===== config.mk =====
export PLATFORM = asap7
export DESIGN_NAME = instr_fetch_ctrl
export DESIGN_NICKNAME = d
export VERILOG_FILES = /design/src/rtl/fetch_pkg.sv /design/src/rtl/fetch_fifo.sv /design/src/rtl/instr_fetch_ctrl.sv
export SDC_FILE = /design/constraint.sdc
export NUM_CORES = 1
export LEC_CHECK = 0
export BUFFER_PORTS_ARGS = -buffer_cell BUFx2_ASAP7_75t_R
export CORE_UTILIZATION = 53
export CORNER = BC
export DETAILED_ROUTE_END_ITERATION = 10
export PLACE_DENSITY = 0.8
export SYNTH_ARGS = -nofsm -noshare
export SYNTH_HDL_FRONTEND = slang
export SYNTH_HIERARCHICAL = 1
export SYNTH_MINIMUM_KEEP_SIZE = 0
export SYNTH_SLANG_ARGS = --single-unit

===== constraint.sdc =====
# times in ps, capacitances in fF
create_clock -name clk -period 335 [get_ports clk]
set_input_delay 33.5 -clock clk [delete_from_list [all_inputs] [get_ports clk]]
set_output_delay 33.5 -clock clk [all_outputs]
set_load 0.5 [all_outputs]

===== src/rtl/fetch_pkg.sv =====
// Shared types for the instruction-fetch controller: FSM states, buffer entry
// layout and the word-alignment helper.
package fetch_pkg;

  typedef enum logic [2:0] {
    IDLE,
    FETCH,
    HALT,
    END,
    ERR
  } fetch_state_e;

  localparam int INSTR_BYTES = 4;

  typedef struct packed {
    logic [31:0] pc;
    logic [31:0] instr;
  } fetch_entry_t;

  function automatic logic is_aligned(input logic [1:0] low_bits);
    return (low_bits == 2'b00);
  endfunction

endpackage


===== src/rtl/fetch_fifo.sv =====
// Small synchronous instruction buffer. The pointers carry one extra wrap bit,
// so full and empty can be told apart without a separate occupancy counter.
module fetch_fifo
  import fetch_pkg::*;
#(
  parameter int DEPTH = 2
) (
  input  logic         clk,
  input  logic         reset_n,
  input  logic         i_push,
  input  fetch_entry_t i_wdata,
  input  logic         i_pop,
  input  logic         i_flush,
  output fetch_entry_t o_head,
  output logic         o_full,
  output logic         o_empty
);

  localparam int AW = (DEPTH > 1) ? $clog2(DEPTH) : 1;
  localparam logic [AW:0] PTR_ONE = 1;

  logic [AW:0]  r_wr_ptr;
  logic [AW:0]  r_rd_ptr;
  fetch_entry_t r_mem [DEPTH];
  fetch_entry_t r_last;

  logic [AW-1:0] w_wr_idx;
  logic [AW-1:0] w_rd_idx;
  logic          w_do_push;
  logic          w_do_pop;

  assign w_wr_idx = r_wr_ptr[AW-1:0];
  assign w_rd_idx = r_rd_ptr[AW-1:0];

  assign o_empty = (r_wr_ptr == r_rd_ptr);
  assign o_full  = (r_wr_ptr[AW] != r_rd_ptr[AW]) && (w_wr_idx == w_rd_idx);

  assign w_do_pop  = i_pop && !o_empty;
  assign w_do_push = i_push && (!o_full || w_do_pop);

  // r_last keeps the most recent head so the outputs hold once the buffer drains
  always_ff @(posedge clk or negedge reset_n) begin
    if (!reset_n) begin
      r_wr_ptr <= '0;
      r_rd_ptr <= '0;
      r_last   <= '0;
      for (int i = 0; i < DEPTH; i++) begin
        r_mem[i] <= '0;
      end
    end else begin
      if (!o_empty) begin
        r_last <= r_mem[w_rd_idx];
      end
      if (i_flush) begin
        r_wr_ptr <= '0;
        r_rd_ptr <= '0;
      end else begin
        if (w_do_push) begin
          r_mem[w_wr_idx] <= i_wdata;
          r_wr_ptr        <= r_wr_ptr + PTR_ONE;
        end
        if (w_do_pop) begin
          r_rd_ptr <= r_rd_ptr + PTR_ONE;
        end
      end
    end
  end

  assign o_head = o_empty ? r_last : r_mem[w_rd_idx];

endmodule


===== src/rtl/instr_fetch_ctrl.sv =====
// Instruction-fetch controller: owns the PC, walks the combinational ROM and
// feeds {pc, instr} pairs to the decoder through a small valid/ready buffer.
module instr_fetch_ctrl
  import fetch_pkg::*;
#(
  parameter logic [31:0] RESET_PC   = 32'h0000_0000,
  parameter int          ROM_WORDS  = 62,
  parameter int          FIFO_DEPTH = 2
) (
  input  logic        clk,
  input  logic        reset_n,
  input  logic        run,
  input  logic        halt_req,
  input  logic        redirect_valid,
  input  logic [31:0] redirect_pc,
  output logic [31:0] imem_addr,
  input  logic [31:0] imem_data,
  output logic        instr_valid,
  input  logic        instr_ready,
  output logic [31:0] instr_data,
  output logic [31:0] instr_pc,
  output logic        done,
  output logic        misalign_err
);

  localparam logic [31:0] LAST_PC = 32'(ROM_WORDS * INSTR_BYTES - INSTR_BYTES);
  localparam logic [31:0] PC_STEP = 32'(INSTR_BYTES);

  fetch_state_e r_state;
  fetch_state_e w_next_state;
  logic [31:0]  r_pc;
  logic         r_done;
  logic         r_misalign;

  logic         w_redirect_ok;
  logic         w_redirect_bad;
  logic         w_past_end;
  logic         w_flush;
  logic         w_push;
  logic         w_pop;
  logic         w_load_reset;
  logic         w_set_done;
  logic         w_full;
  logic         w_empty;
  fetch_entry_t w_wdata;
  fetch_entry_t w_head;

  assign w_redirect_ok  = redirect_valid && (r_state != ERR) && is_aligned(redirect_pc[1:0]);
  assign w_redirect_bad = redirect_valid && (r_state != ERR) && !is_aligned(redirect_pc[1:0]);
  assign w_past_end     = (r_pc > LAST_PC);

  always_ff @(posedge clk or negedge reset_n) begin
    if (!reset_n) begin
      r_state <= IDLE;
    end else begin
      r_state <= w_next_state;
    end
  end

  // Redirects win over everything; ERR is left only through reset
  always_comb begin
    w_next_state = r_state;
    if (w_redirect_ok) begin
      w_next_state = FETCH;
    end else if (w_redirect_bad) begin
      w_next_state = ERR;
    end else begin
      case (r_state)
        IDLE:    if (run) w_next_state = FETCH;
        FETCH: begin
          if (halt_req) begin
            w_next_state = HALT;
          end else if (w_past_end) begin
            w_next_state = END;
          end
        end
        HALT:    if (run) w_next_state = FETCH;
        default: w_next_state = r_state;
      endcase
    end
  end

  always_comb begin
    w_flush      = w_redirect_ok || w_redirect_bad;
    w_pop        = instr_valid && instr_ready && !w_flush;
    w_load_reset = !w_flush && (r_state == IDLE) && run;
    w_push       = 1'b0;
    w_set_done   = 1'b0;
    if (!w_flush && (r_state == FETCH) && !halt_req) begin
      if (w_past_end) begin
        w_set_done = 1'b1;
      end else begin
        w_push = !w_full || w_pop;
      end
    end
  end

  // done can only be set while heading into END, so any aligned redirect clears it
  always_ff @(posedge clk or negedge reset_n) begin
    if (!reset_n) begin
      r_pc       <= RESET_PC;
      r_done     <= 1'b0;
      r_misalign <= 1'b0;
    end else begin
      if (w_redirect_ok) begin
        r_pc <= redirect_pc;
      end else if (w_load_reset) begin
        r_pc <= RESET_PC;
      end else if (w_push) begin
        r_pc <= r_pc + PC_STEP;
      end
      if (w_redirect_ok) begin
        r_done <= 1'b0;
      end else if (w_set_done) begin
        r_done <= 1'b1;
      end
      if (w_redirect_bad) begin
        r_misalign <= 1'b1;
      end
    end
  end

  assign w_wdata.pc    = r_pc;
  assign w_wdata.instr = imem_data;

  fetch_fifo #(
    .DEPTH (FIFO_DEPTH)
  ) u_fifo (
    .clk     (clk),
    .reset_n (reset_n),
    .i_push  (w_push),
    .i_wdata (w_wdata),
    .i_pop   (w_pop),
    .i_flush (w_flush),
    .o_head  (w_head),
    .o_full  (w_full),
    .o_empty (w_empty)
  );

  assign imem_addr    = r_pc;
  assign instr_valid  = !w_empty;
  assign instr_data   = w_head.instr;
  assign instr_pc     = w_head.pc;
  assign done         = r_done;
  assign misalign_err = r_misalign;

endmodule


===== asap7_excerpts/config.mk =====
# From asap7/config.mk (excerpt)
# The design's config.mk overrides what is set with ?=.
export DONT_USE_CELLS          = *x1p*_ASAP7* *xp*_ASAP7*
export DONT_USE_CELLS          += SDF* ICG*
export IO_PLACER_H             ?= M4
export IO_PLACER_V             ?= M5
export MIN_ROUTING_LAYER       ?= M2
export MIN_CLK_ROUTING_LAYER   ?= M4
export MAX_ROUTING_LAYER       ?= M7

===== asap7_excerpts/tech.lef =====
# From asap7/lef/asap7_tech_1x_201209.lef (excerpt)
LAYER M1
  TYPE ROUTING ;
  DIRECTION VERTICAL ;
  PITCH 0.036 ;
  WIDTH 0.018 ;
END M1
LAYER M2
  TYPE ROUTING ;
  DIRECTION HORIZONTAL ;
  WIDTH 0.018 ;
  PITCH 0.045 0.036 ;
END M2
LAYER M3
  TYPE ROUTING ;
  DIRECTION VERTICAL ;
  PITCH 0.036 ;
  WIDTH 0.018 ;
END M3
LAYER M4
  TYPE ROUTING ;
  DIRECTION HORIZONTAL ;
  PITCH 0.048 ;
  WIDTH 0.024 ;
END M4
LAYER M5
  TYPE ROUTING ;
  DIRECTION VERTICAL ;
  PITCH 0.048 ;
  WIDTH 0.024 ;
END M5
LAYER M6
  TYPE ROUTING ;
  DIRECTION HORIZONTAL ;
  PITCH 0.064 ;
  WIDTH 0.032 ;
END M6
LAYER M7
  TYPE ROUTING ;
  DIRECTION VERTICAL ;
  PITCH 0.064 ;
  WIDTH 0.032 ;
  TYPE ROUTING ;
  DIRECTION VERTICAL ;
END M7
# From asap7/lef/asap7sc7p5t_28_R_1x_220121a.lef (excerpt)
SITE asap7sc7p5t
  CLASS CORE ;
  SIZE 0.054 BY 0.270 ;
END asap7sc7p5t

===== asap7_excerpts/setRC.tcl =====
# From asap7/setRC.tcl (excerpt)
# kohm/um and fF/um, for estimates until the routed wires are extracted.
set_layer_rc -layer M2 -resistance 4.62311E-02 -capacitance 1.84542E-01
set_layer_rc -layer M3 -resistance 3.63251E-02 -capacitance 1.53955E-01
set_layer_rc -layer M4 -resistance 2.03083E-02 -capacitance 1.89434E-01
set_layer_rc -layer M5 -resistance 1.93005E-02 -capacitance 1.71593E-01
set_layer_rc -layer M6 -resistance 1.18619E-02 -capacitance 1.76146E-01
set_layer_rc -layer M7 -resistance 1.25311E-02 -capacitance 1.47030E-01
set_wire_rc -signal -resistance 3.23151E-02 -capacitance 1.73323E-01
set_wire_rc -clock -resistance 5.13971E-02 -capacitance 1.44549E-01

===== asap7_excerpts/cells.lib =====
/* An excerpt, not the whole library; the values are those that the flow read. Cells: for some kinds
   of gate, the type with the most total area after synthesis. It also covers part of the worst
   setup path after layout. Delay tables are given for some arcs of that path, cut to the rows and
   columns near its slews and loads. Where several tables fit an arc's edges, the slowest sets its
   delay; tables that set no delay on this path are left out. Further tables are examples, with
   their first few index points only. Units and nominal conditions, the same in each file, are given
   once. Other cells, attributes and tables are omitted. */
/* asap7/lib/NLDM/asap7sc7p5t_AO_RVT_FF_nldm_211120.lib.gz */
library (asap7sc7p5t_AO_RVT_FF_nldm_211120) {
  delay_model : table_lookup;
  capacitive_load_unit (1,ff);
  leakage_power_unit : "1pW";
  time_unit : "1ps";
  voltage_unit : "1V";
  nom_temperature : 0;
  nom_voltage : 0.77;
  operating_conditions (PVT_0P77V_0C) {
    process : 1;
    temperature : 0;
    voltage : 0.77;
  }
  lu_table_template (delay_template_7x7_x1) {
    variable_1 : input_net_transition;
    variable_2 : total_output_net_capacitance;
  }
  cell (AO21x1_ASAP7_75t_R) {
    area : 0.08748;
    leakage_power () {
      value : 82.0151;
    }
    pin (Y) {
      direction : output;
      function : "(A1 * A2) + (B)";
      timing () {
        related_pin : "A2";
        timing_sense : positive_unate;
        timing_type : combinational;
        cell_fall (delay_template_7x7_x1) {
          index_1 ("40, 80, 160");
          index_2 ("0.72, 1.44, 2.88");
          values ( \
            "21.1703, 23.4258, 27.2584", \
            "26.5069, 28.8672, 32.8303", \
            "34.1768, 36.7735, 40.9373" \
          );
        }
      }
    }
    pin (A1) {
      direction : input;
      capacitance : 0.620008;
      rise_capacitance : 0.620008;
      fall_capacitance : 0.611597;
    }
    pin (A2) {
      direction : input;
      capacitance : 0.634173;
      rise_capacitance : 0.634173;
      fall_capacitance : 0.634001;
    }
    pin (B) {
      direction : input;
      capacitance : 0.634463;
      rise_capacitance : 0.626818;
      fall_capacitance : 0.634463;
    }
  }
}
/* asap7/lib/NLDM/asap7sc7p5t_INVBUF_RVT_FF_nldm_220122.lib.gz */
library (asap7sc7p5t_INVBUF_RVT_FF_nldm_211120) {
  lu_table_template (delay_template_7x7_x1) {
    variable_1 : input_net_transition;
    variable_2 : total_output_net_capacitance;
  }
  cell (BUFx2_ASAP7_75t_R) {
    area : 0.0729;
    pin (Y) {
      direction : output;
      function : "A";
      timing () {
        related_pin : "A";
        timing_sense : positive_unate;
        timing_type : combinational;
        cell_fall (delay_template_7x7_x1) {
          index_1 ("10, 20");
          index_2 ("1.44, 2.88");
          values ( \
            "15.033, 17.2451", \
            "18.1586, 20.3794" \
          );
        }
      }
    }
    pin (A) {
      direction : input;
      capacitance : 0.577042;
      rise_capacitance : 0.577042;
      fall_capacitance : 0.576706;
    }
  }
  cell (BUFx5_ASAP7_75t_R) {
    area : 0.11664;
    pin (Y) {
      direction : output;
      function : "A";
      timing () {
        related_pin : "A";
        timing_sense : positive_unate;
        timing_type : combinational;
        cell_fall (delay_template_7x7_x1) {
          index_1 ("5, 10");
          index_2 ("46.08, 92.16, 184.32");
          values ( \
            "38.7397, 60.4487, 103.646", \
            "40.3459, 62.0446, 105.227" \
          );
        }
      }
    }
    pin (A) {
      direction : input;
      capacitance : 0.6936;
      rise_capacitance : 0.693346;
      fall_capacitance : 0.6936;
    }
  }
  cell (INVx2_ASAP7_75t_R) {
    area : 0.05832;
    pin (Y) {
      direction : output;
      function : "!A";
      timing () {
        related_pin : "A";
        timing_sense : negative_unate;
        timing_type : combinational;
        cell_fall (delay_template_7x7_x1) {
          index_1 ("10, 20");
          index_2 ("1.44, 2.88, 5.76");
          values ( \
            "5.5889, 7.70026, 11.1566", \
            "7.02784, 9.84565, 14.151" \
          );
        }
      }
    }
    pin (A) {
      direction : input;
      capacitance : 1.32045;
      rise_capacitance : 1.31949;
      fall_capacitance : 1.32045;
    }
  }
}
/* asap7/lib/NLDM/asap7sc7p5t_OA_RVT_FF_nldm_211120.lib.gz */
library (asap7sc7p5t_OA_RVT_FF_nldm_211120) {
  cell (OA211x2_ASAP7_75t_R) {
    area : 0.11664;
    leakage_power () {
      value : 109.87;
    }
    pin (Y) {
      direction : output;
      function : "(A1 * B * C) + (A2 * B * C)";
    }
    pin (A1) {
      direction : input;
      capacitance : 0.541166;
      rise_capacitance : 0.536639;
      fall_capacitance : 0.541166;
    }
    pin (A2) {
      direction : input;
      capacitance : 0.570419;
      rise_capacitance : 0.570067;
      fall_capacitance : 0.570419;
    }
    pin (B) {
      direction : input;
      capacitance : 0.437017;
      rise_capacitance : 0.437017;
      fall_capacitance : 0.430291;
    }
    pin (C) {
      direction : input;
      capacitance : 0.447261;
      rise_capacitance : 0.447261;
      fall_capacitance : 0.439142;
    }
  }
}
/* asap7/lib/NLDM/asap7sc7p5t_SIMPLE_RVT_FF_nldm_211120.lib.gz */
library (asap7sc7p5t_SIMPLE_RVT_FF_nldm_250407) {
  lu_table_template (delay_template_7x7) {
    variable_1 : input_net_transition;
    variable_2 : total_output_net_capacitance;
  }
  cell (NAND2x2_ASAP7_75t_R) {
    area : 0.1458;
    pin (Y) {
      direction : output;
      function : "(!A) + (!B)";
      timing () {
        related_pin : "B";
        timing_sense : negative_unate;
        timing_type : combinational;
        cell_rise (delay_template_7x7) {
          index_1 ("20, 40, 80");
          index_2 ("1.44, 2.88");
          values ( \
            "10.1703, 12.9648", \
            "13.4707, 17.103", \
            "18.4065, 23.1983" \
          );
        }
      }
    }
    pin (A) {
      direction : input;
      capacitance : 2.09909;
      rise_capacitance : 2.09909;
      fall_capacitance : 2.03619;
    }
    pin (B) {
      direction : input;
      capacitance : 2.22176;
      rise_capacitance : 2.21795;
      fall_capacitance : 2.22176;
    }
  }
  cell (XNOR2x2_ASAP7_75t_R) {
    area : 0.16038;
    pin (Y) {
      direction : output;
      function : "(A * B) + (!A * !B)";
      timing () {
        related_pin : "A";
        timing_sense : negative_unate;
        timing_type : combinational;
        when : "!B";
        cell_fall (delay_template_7x7) {
          index_1 ("10, 20, 40");
          index_2 ("5.76, 11.52, 23.04");
          values ( \
            "32.6686, 40.0431, 53.757", \
            "35.0457, 42.4132, 56.1296", \
            "38.2794, 45.6578, 59.3704" \
          );
        }
      }
    }
    pin (A) {
      direction : input;
      capacitance : 1.08224;
      rise_capacitance : 1.07583;
      fall_capacitance : 1.08224;
    }
    pin (B) {
      direction : input;
      capacitance : 1.01434;
      rise_capacitance : 1.01434;
      fall_capacitance : 0.918217;
    }
  }
}
/* asap7/lib/NLDM/asap7sc7p5t_SEQ_RVT_FF_nldm_220123.lib */
library (asap7sc7p5t_SEQ_RVT_FF_nldm_220123) {
  lu_table_template (delay_template_7x7) {
    variable_1 : input_net_transition;
    variable_2 : total_output_net_capacitance;
  }
  power_lut_template (passive_power_template_7x1) {
    variable_1 : input_transition_time;
  }
  cell (DFFASRHQNx1_ASAP7_75t_R) {
    area : 0.37908;
    leakage_power () {
      value : 190.671;
    }
    pin (QN) {
      direction : output;
      function : "IQN";
      timing () {
        related_pin : "CLK";
        timing_sense : non_unate;
        timing_type : rising_edge;
        cell_rise (delay_template_7x7) {
          index_1 ("5, 10, 20");
          index_2 ("1.44, 2.88, 5.76");
          values ( \
            "40.4758, 46.3054, 55.9834", \
            "42.001, 47.8334, 57.5094", \
            "44.7092, 50.5411, 60.2201" \
          );
        }
      }
    }
    pin (CLK) {
      direction : input;
      capacitance : 0.503152;
      rise_capacitance : 0.503152;
      fall_capacitance : 0.502958;
      internal_power () {
        when : "(!D * !RESETN * !SETN * !QN)";
        rise_power (passive_power_template_7x1) {
          index_1 ("5, 10, 20");
          values ( \
            "0.3345, 0.32966, 0.324972" \
          );
        }
      }
    }
    pin (D) {
      direction : input;
      capacitance : 0.623429;
      rise_capacitance : 0.623429;
      fall_capacitance : 0.620511;
    }
    pin (RESETN) {
      direction : input;
      capacitance : 0.802909;
      rise_capacitance : 0.802909;
      fall_capacitance : 0.800303;
    }
    pin (SETN) {
      direction : input;
      capacitance : 1.16446;
      rise_capacitance : 1.16211;
      fall_capacitance : 1.16446;
    }
    ff (IQN,IQNN) {
      clear : "!SETN";
      clocked_on : "CLK";
      next_state : "!D";
      preset : "!RESETN";
    }
  }
}

* The excerpt's cells in the synthesized netlist
** Instances and area
- DFFASRHQNx1 :: count 231, total area 87.567 sq um
- AO21x1 :: count 110, total area 9.623 sq um
- OA211x2 :: count 72, total area 8.398 sq um
- BUFx2 :: count 51, total area 3.718 sq um
- XNOR2x2 :: count 2, total area 0.321 sq um
- NAND2x2 :: count 2, total area 0.292 sq um
- INVx2 :: count 1, total area 0.058 sq um
- other types (34) :: count 587, total area 53.013 sq um
- all cells :: count 1056, total area 162.990 sq um

* Cell delays on the worst setup path of the routed design
Loads are pin plus wire capacitance. Wire resistance can move a delay away from a plain table lookup.
** Start of the path
- Path type :: register -> output
- Launch clock arrival :: 71.9 ps
** Arc by arc
- DFFASRHQNx1 :: pins CLK->QN, edges rise->rise, wire delay to the input 0.0 ps, input transition 11.9 ps, load 4.12 fF, cell delay 52.4 ps, arrival at the output 124.3 ps
- XNOR2x2 :: pins A->Y, edges rise->fall, wire delay to the input 0.3 ps, input transition 35.6 ps, load 8.63 fF, cell delay 40.9 ps, arrival at the output 165.5 ps
- NAND2x2 :: pins B->Y, edges fall->rise, wire delay to the input 0.5 ps, input transition 27.8 ps, load 2.71 fF, cell delay 14.2 ps, arrival at the output 180.2 ps
- INVx2 :: pins A->Y, edges rise->fall, wire delay to the input 0.1 ps, input transition 15.9 ps, load 2.09 fF, cell delay 7.5 ps, arrival at the output 187.8 ps
- BUFx5 :: pins A->Y, edges fall->fall, wire delay to the input 0.1 ps, input transition 9.3 ps, load 54.12 fF, cell delay 33.9 ps, arrival at the output 221.8 ps
- AO21x1 :: pins A2->Y, edges fall->fall, wire delay to the input 20.7 ps, input transition 89.8 ps, load 1.72 fF, cell delay 30.6 ps, arrival at the output 273.1 ps
- BUFx2 :: pins A->Y, edges fall->fall, wire delay to the input 0.1 ps, input transition 13.7 ps, load 0.61 fF, cell delay 14.9 ps, arrival at the output 288.1 ps
** At the end point
- Arrival time :: 288.1 ps
- Required time :: 301.5 ps
- Path slack :: 13.4 ps

==> run summary <==
Yosys top cell by area: DFFASRHQNx1
# DRC: 0
iteration-0 DRC count of the detailed router: 347
die area: 382 um^2
Die Y-Extent: 19.5 um
global route hottest layer: M2
Post-Synthesis Cells: 1,056
Cell Pwr Density: 15,200 nW/um^2
global placement routability congestion: 0.558
Distinct cells, synth: 41
Data arrival, critical path: 288 ps
Critical Path, Cell by Cell: XNOR2x2, NAND2x2, INVx2, BUFx5, AO21x1, BUFx2
largest fanout on the critical path: 65
drt first pass iters: 4
largest net degree at the start of global routing: 134
crit end category: primary output
Hold Fails Final Rpt: 0
Clock Root Buffer: BUFx4
I/O pins: 169
slew margin rel.: 54.6%
Mean Syn Cell Area: 0.154 um^2
fin crit period: 322 ps
P&R area growth vs syn: 27.0%
Max VDD drop: 4440 uV
core box area: 302 um^2
clock skew: 5.64 ps
Max Slew Vio Count: 0
total CTS buffers: 27
worst setup path class: flip-flop to primary output
top post-synthesis cells by area: DFFASRHQNx1 54%, AO21x1 5.9%, AO21x2 5.6%
dpl hpwl: 2.17 mm
setup TNS: 0 ps
WL per Instance: 2.12 um
H-tree Lvls: 1
Total GRT Usage: 11.8%
outcome: finished, final reports clean
unrepaired setup endpoints after global routing: false
Tightest Pin Transition: 145 ps
final cycle utilization of the critical path: 96.0%
starting density of the core: 53.9%
YS warnings: 33
P_leak: 0.117 uW
std cell rows: 64
DR vias/cell: 7.06
Final Power: 3140 uW
M2 Resource Use GR: 27.1%
M3 usage: 24.9%
Max Clock Freq: 3110 MHz
Worst-path clk slew: 12 ps
Reg2Reg Setup Slack: 13 ps
worst path bufs/invs: 3
via count: 12,700
Post-DRT Antenna Nets: 0
vias in the first global route: 11,700
Critical Path Source Type: flip-flop
Worst path top cell family by delay: buffers and inverters
worst hold path class: primary input to async pin
Die X: 19.5 um
clk sink count: 231
Synth async-reset ratio: 100%
Clock Tree Buf Depth: 3
synthesized flop and latch total: 231
slowest CP cell: DFFASRHQNx1
CP required: 302 ps
worst stage delay on the critical path: 52 ps
top-area cell type share of the netlist area: 53.7%
CTS tree: done
Setup violations, final: 0
Seq/Total Area, Yosys: 53.7%
diode count: 0
Post-layout nets: 1,717
number of max-cap violations: 0
M4 Use GR: 3.24%
Synth Flop Type: DFFASRHQNx1
layout cell share with drive strength beyond 1: 42.9%
Clk Latency, worst-skew pair: 73 ps
GR Overflow Total: 0
first-pass GRT wire length: 5.97 mm
routed wire length: 3.81 mm
post-synthesis cell area: 163 um^2
Port Buffer Count: 166
path summary, 6_finish.rpt:
check / startpoint / endpoint / depth (start not counted)
hold / removal: reset_n / u_fifo/r_last[51] / 3
hold reg to reg: u_fifo/r_last[61] / u_fifo/r_last[61] / 2
setup / recovery: u_fifo/r_wr_ptr[1] / instr_data[8] / 6
setup reg to reg: u_fifo/r_wr_ptr[1] / u_fifo/r_mem[75] / 14
max in group asynchronous: reset_n / u_fifo/r_mem[96] / 4
min in group clk: redirect_pc[3] / imem_addr[3] / 4
synthesized netlist by cell type, types with 2 or more instances:
library cell  number
AND5x1             2
AND4x1             6
AND5x2             2
BUFx2             51
XNOR2x2            2
OA21x2            65
DFFASRHQNx1      231
BUFx6f            14
AO32x1            28
BUFx12f            8
AOI22x1            2
AOI21x1           66
NAND2x2            2
NAND2x1           72
OR4x1              4
OA211x2           72
INVx1            176
TIEHIx1            2
OAI21x1            3
BUFx3              8
AO21x1           110
AND3x1             2
NOR2x1             7
AO21x2            90
AO211x2            4
OR2x2              5
AND2x2             5
OR3x1              4
kinds of logic (layout without fill, tap and decap cells):
family	Yosys count	after routing	share of synthesized area (%)
compound gates	445	445	29.0
xor+xnor	2	2	0.197
buf+inv	258	633	10.0
flops	231	231	53.7
other cells	3	237	0.0805
simple gates	117	117	7.00
power breakdown:
| part | switching [uW] | internal (uW) | total (uW) | leakage (uW) |
|---|---|---|---|---|
| logic | 449 | 495 | 944 | 0.0840 |
| clock network | 364 | 538 | 903 | 0.00610 |
| registers | 107 | 1190 | 1300 | 0.0268 |
what timing repair did:
action | CTS | global route
endpoints found under the setup margin | 64 | 64
resized for setup | 2 | 8
cloned | 0 | 2
endpoints found under the hold margin | 153 | 5
pin swaps | 0 | 12
hold buffers | 215 | 3
setup buffers | 0 | 1
sequential cells by signal, summed over array words and instances, names as in the netlist:
register         flops
u_fifo/r_mem       128
u_fifo/r_last       64
imem_addr           30
r_state              3
u_fifo/r_rd_ptr      2
u_fifo/r_wr_ptr      2
done                 1
misalign_err         1
layout by cell type (no fill, tap or decap), types with 7 or more instances in the layout:
cell         Yosys  layout
INVx1          176     173
BUFx3            8      12
OA21x2          65      65
AO32x1          28      28
BUFx8            0      34
AOI21x1         66      66
NAND2x1         72      71
BUFx6f          14       8
OA211x2         72      72
AO21x2          90      90
NOR2x1           7       7
DFFASRHQNx1    231     231
TIEHIx1          2     231
BUFx2           51     392
AO21x1         110     110
final cells by class:
cell class | instances | area, um^2
Tie cell | 237 | 10.4
Fill cell | 1362 | 95.4
Multi-Input combinational cell | 564 | 59.0
Clock buffer | 47 | 7.20
Inverter | 177 | 7.81
Sequential cell | 231 | 87.6
Tap cell | 128 | 3.73
Timing Repair Buffer | 409 | 31.2
layer usage:
layer,up-vias,routed length [um]
M3,1115,1920
M5,0,112
M1,4496,-
M4,138,550
M2,6914,1220
M7,-,0
M6,0,0
worst reg2reg max path: cells and delay by family, from the launching register on:
kind                   cells  stage delay (ps)
buffers and inverters      5               72
AND/OR/NAND/NOR            5               70
AO/OA/AOI/OAI              3               81
XOR/XNOR                   1               41
flip-flops                 1               52
per-stage QoR:
| stage | setup WS [ps] | area, um^2 | cells | utilization [%] | hold slack, ps |
|---|---|---|---|---|---|
| 6_report | 13.4 | 207 | 1793 | 68.4 | 2.91 |
| 5_1_grt | 2.27 | 207 | 1793 | 68.4 | 0.782 |
| 4_1_cts | 1.48 | 206 | 1786 | 68.1 | 0.00194 |
| 3_5_place_dp | 39.9 | 183 | 1524 | 60.5 | 46.3 |
| 3_3_place_gp | 43.6 | 183 | 1524 | 60.5 | 45.9 |
| 2_1_floorplan | 0.313 | 175 | 1290 | - | 16.6 |
Note: power is estimated with default switching activity, not from simulation.
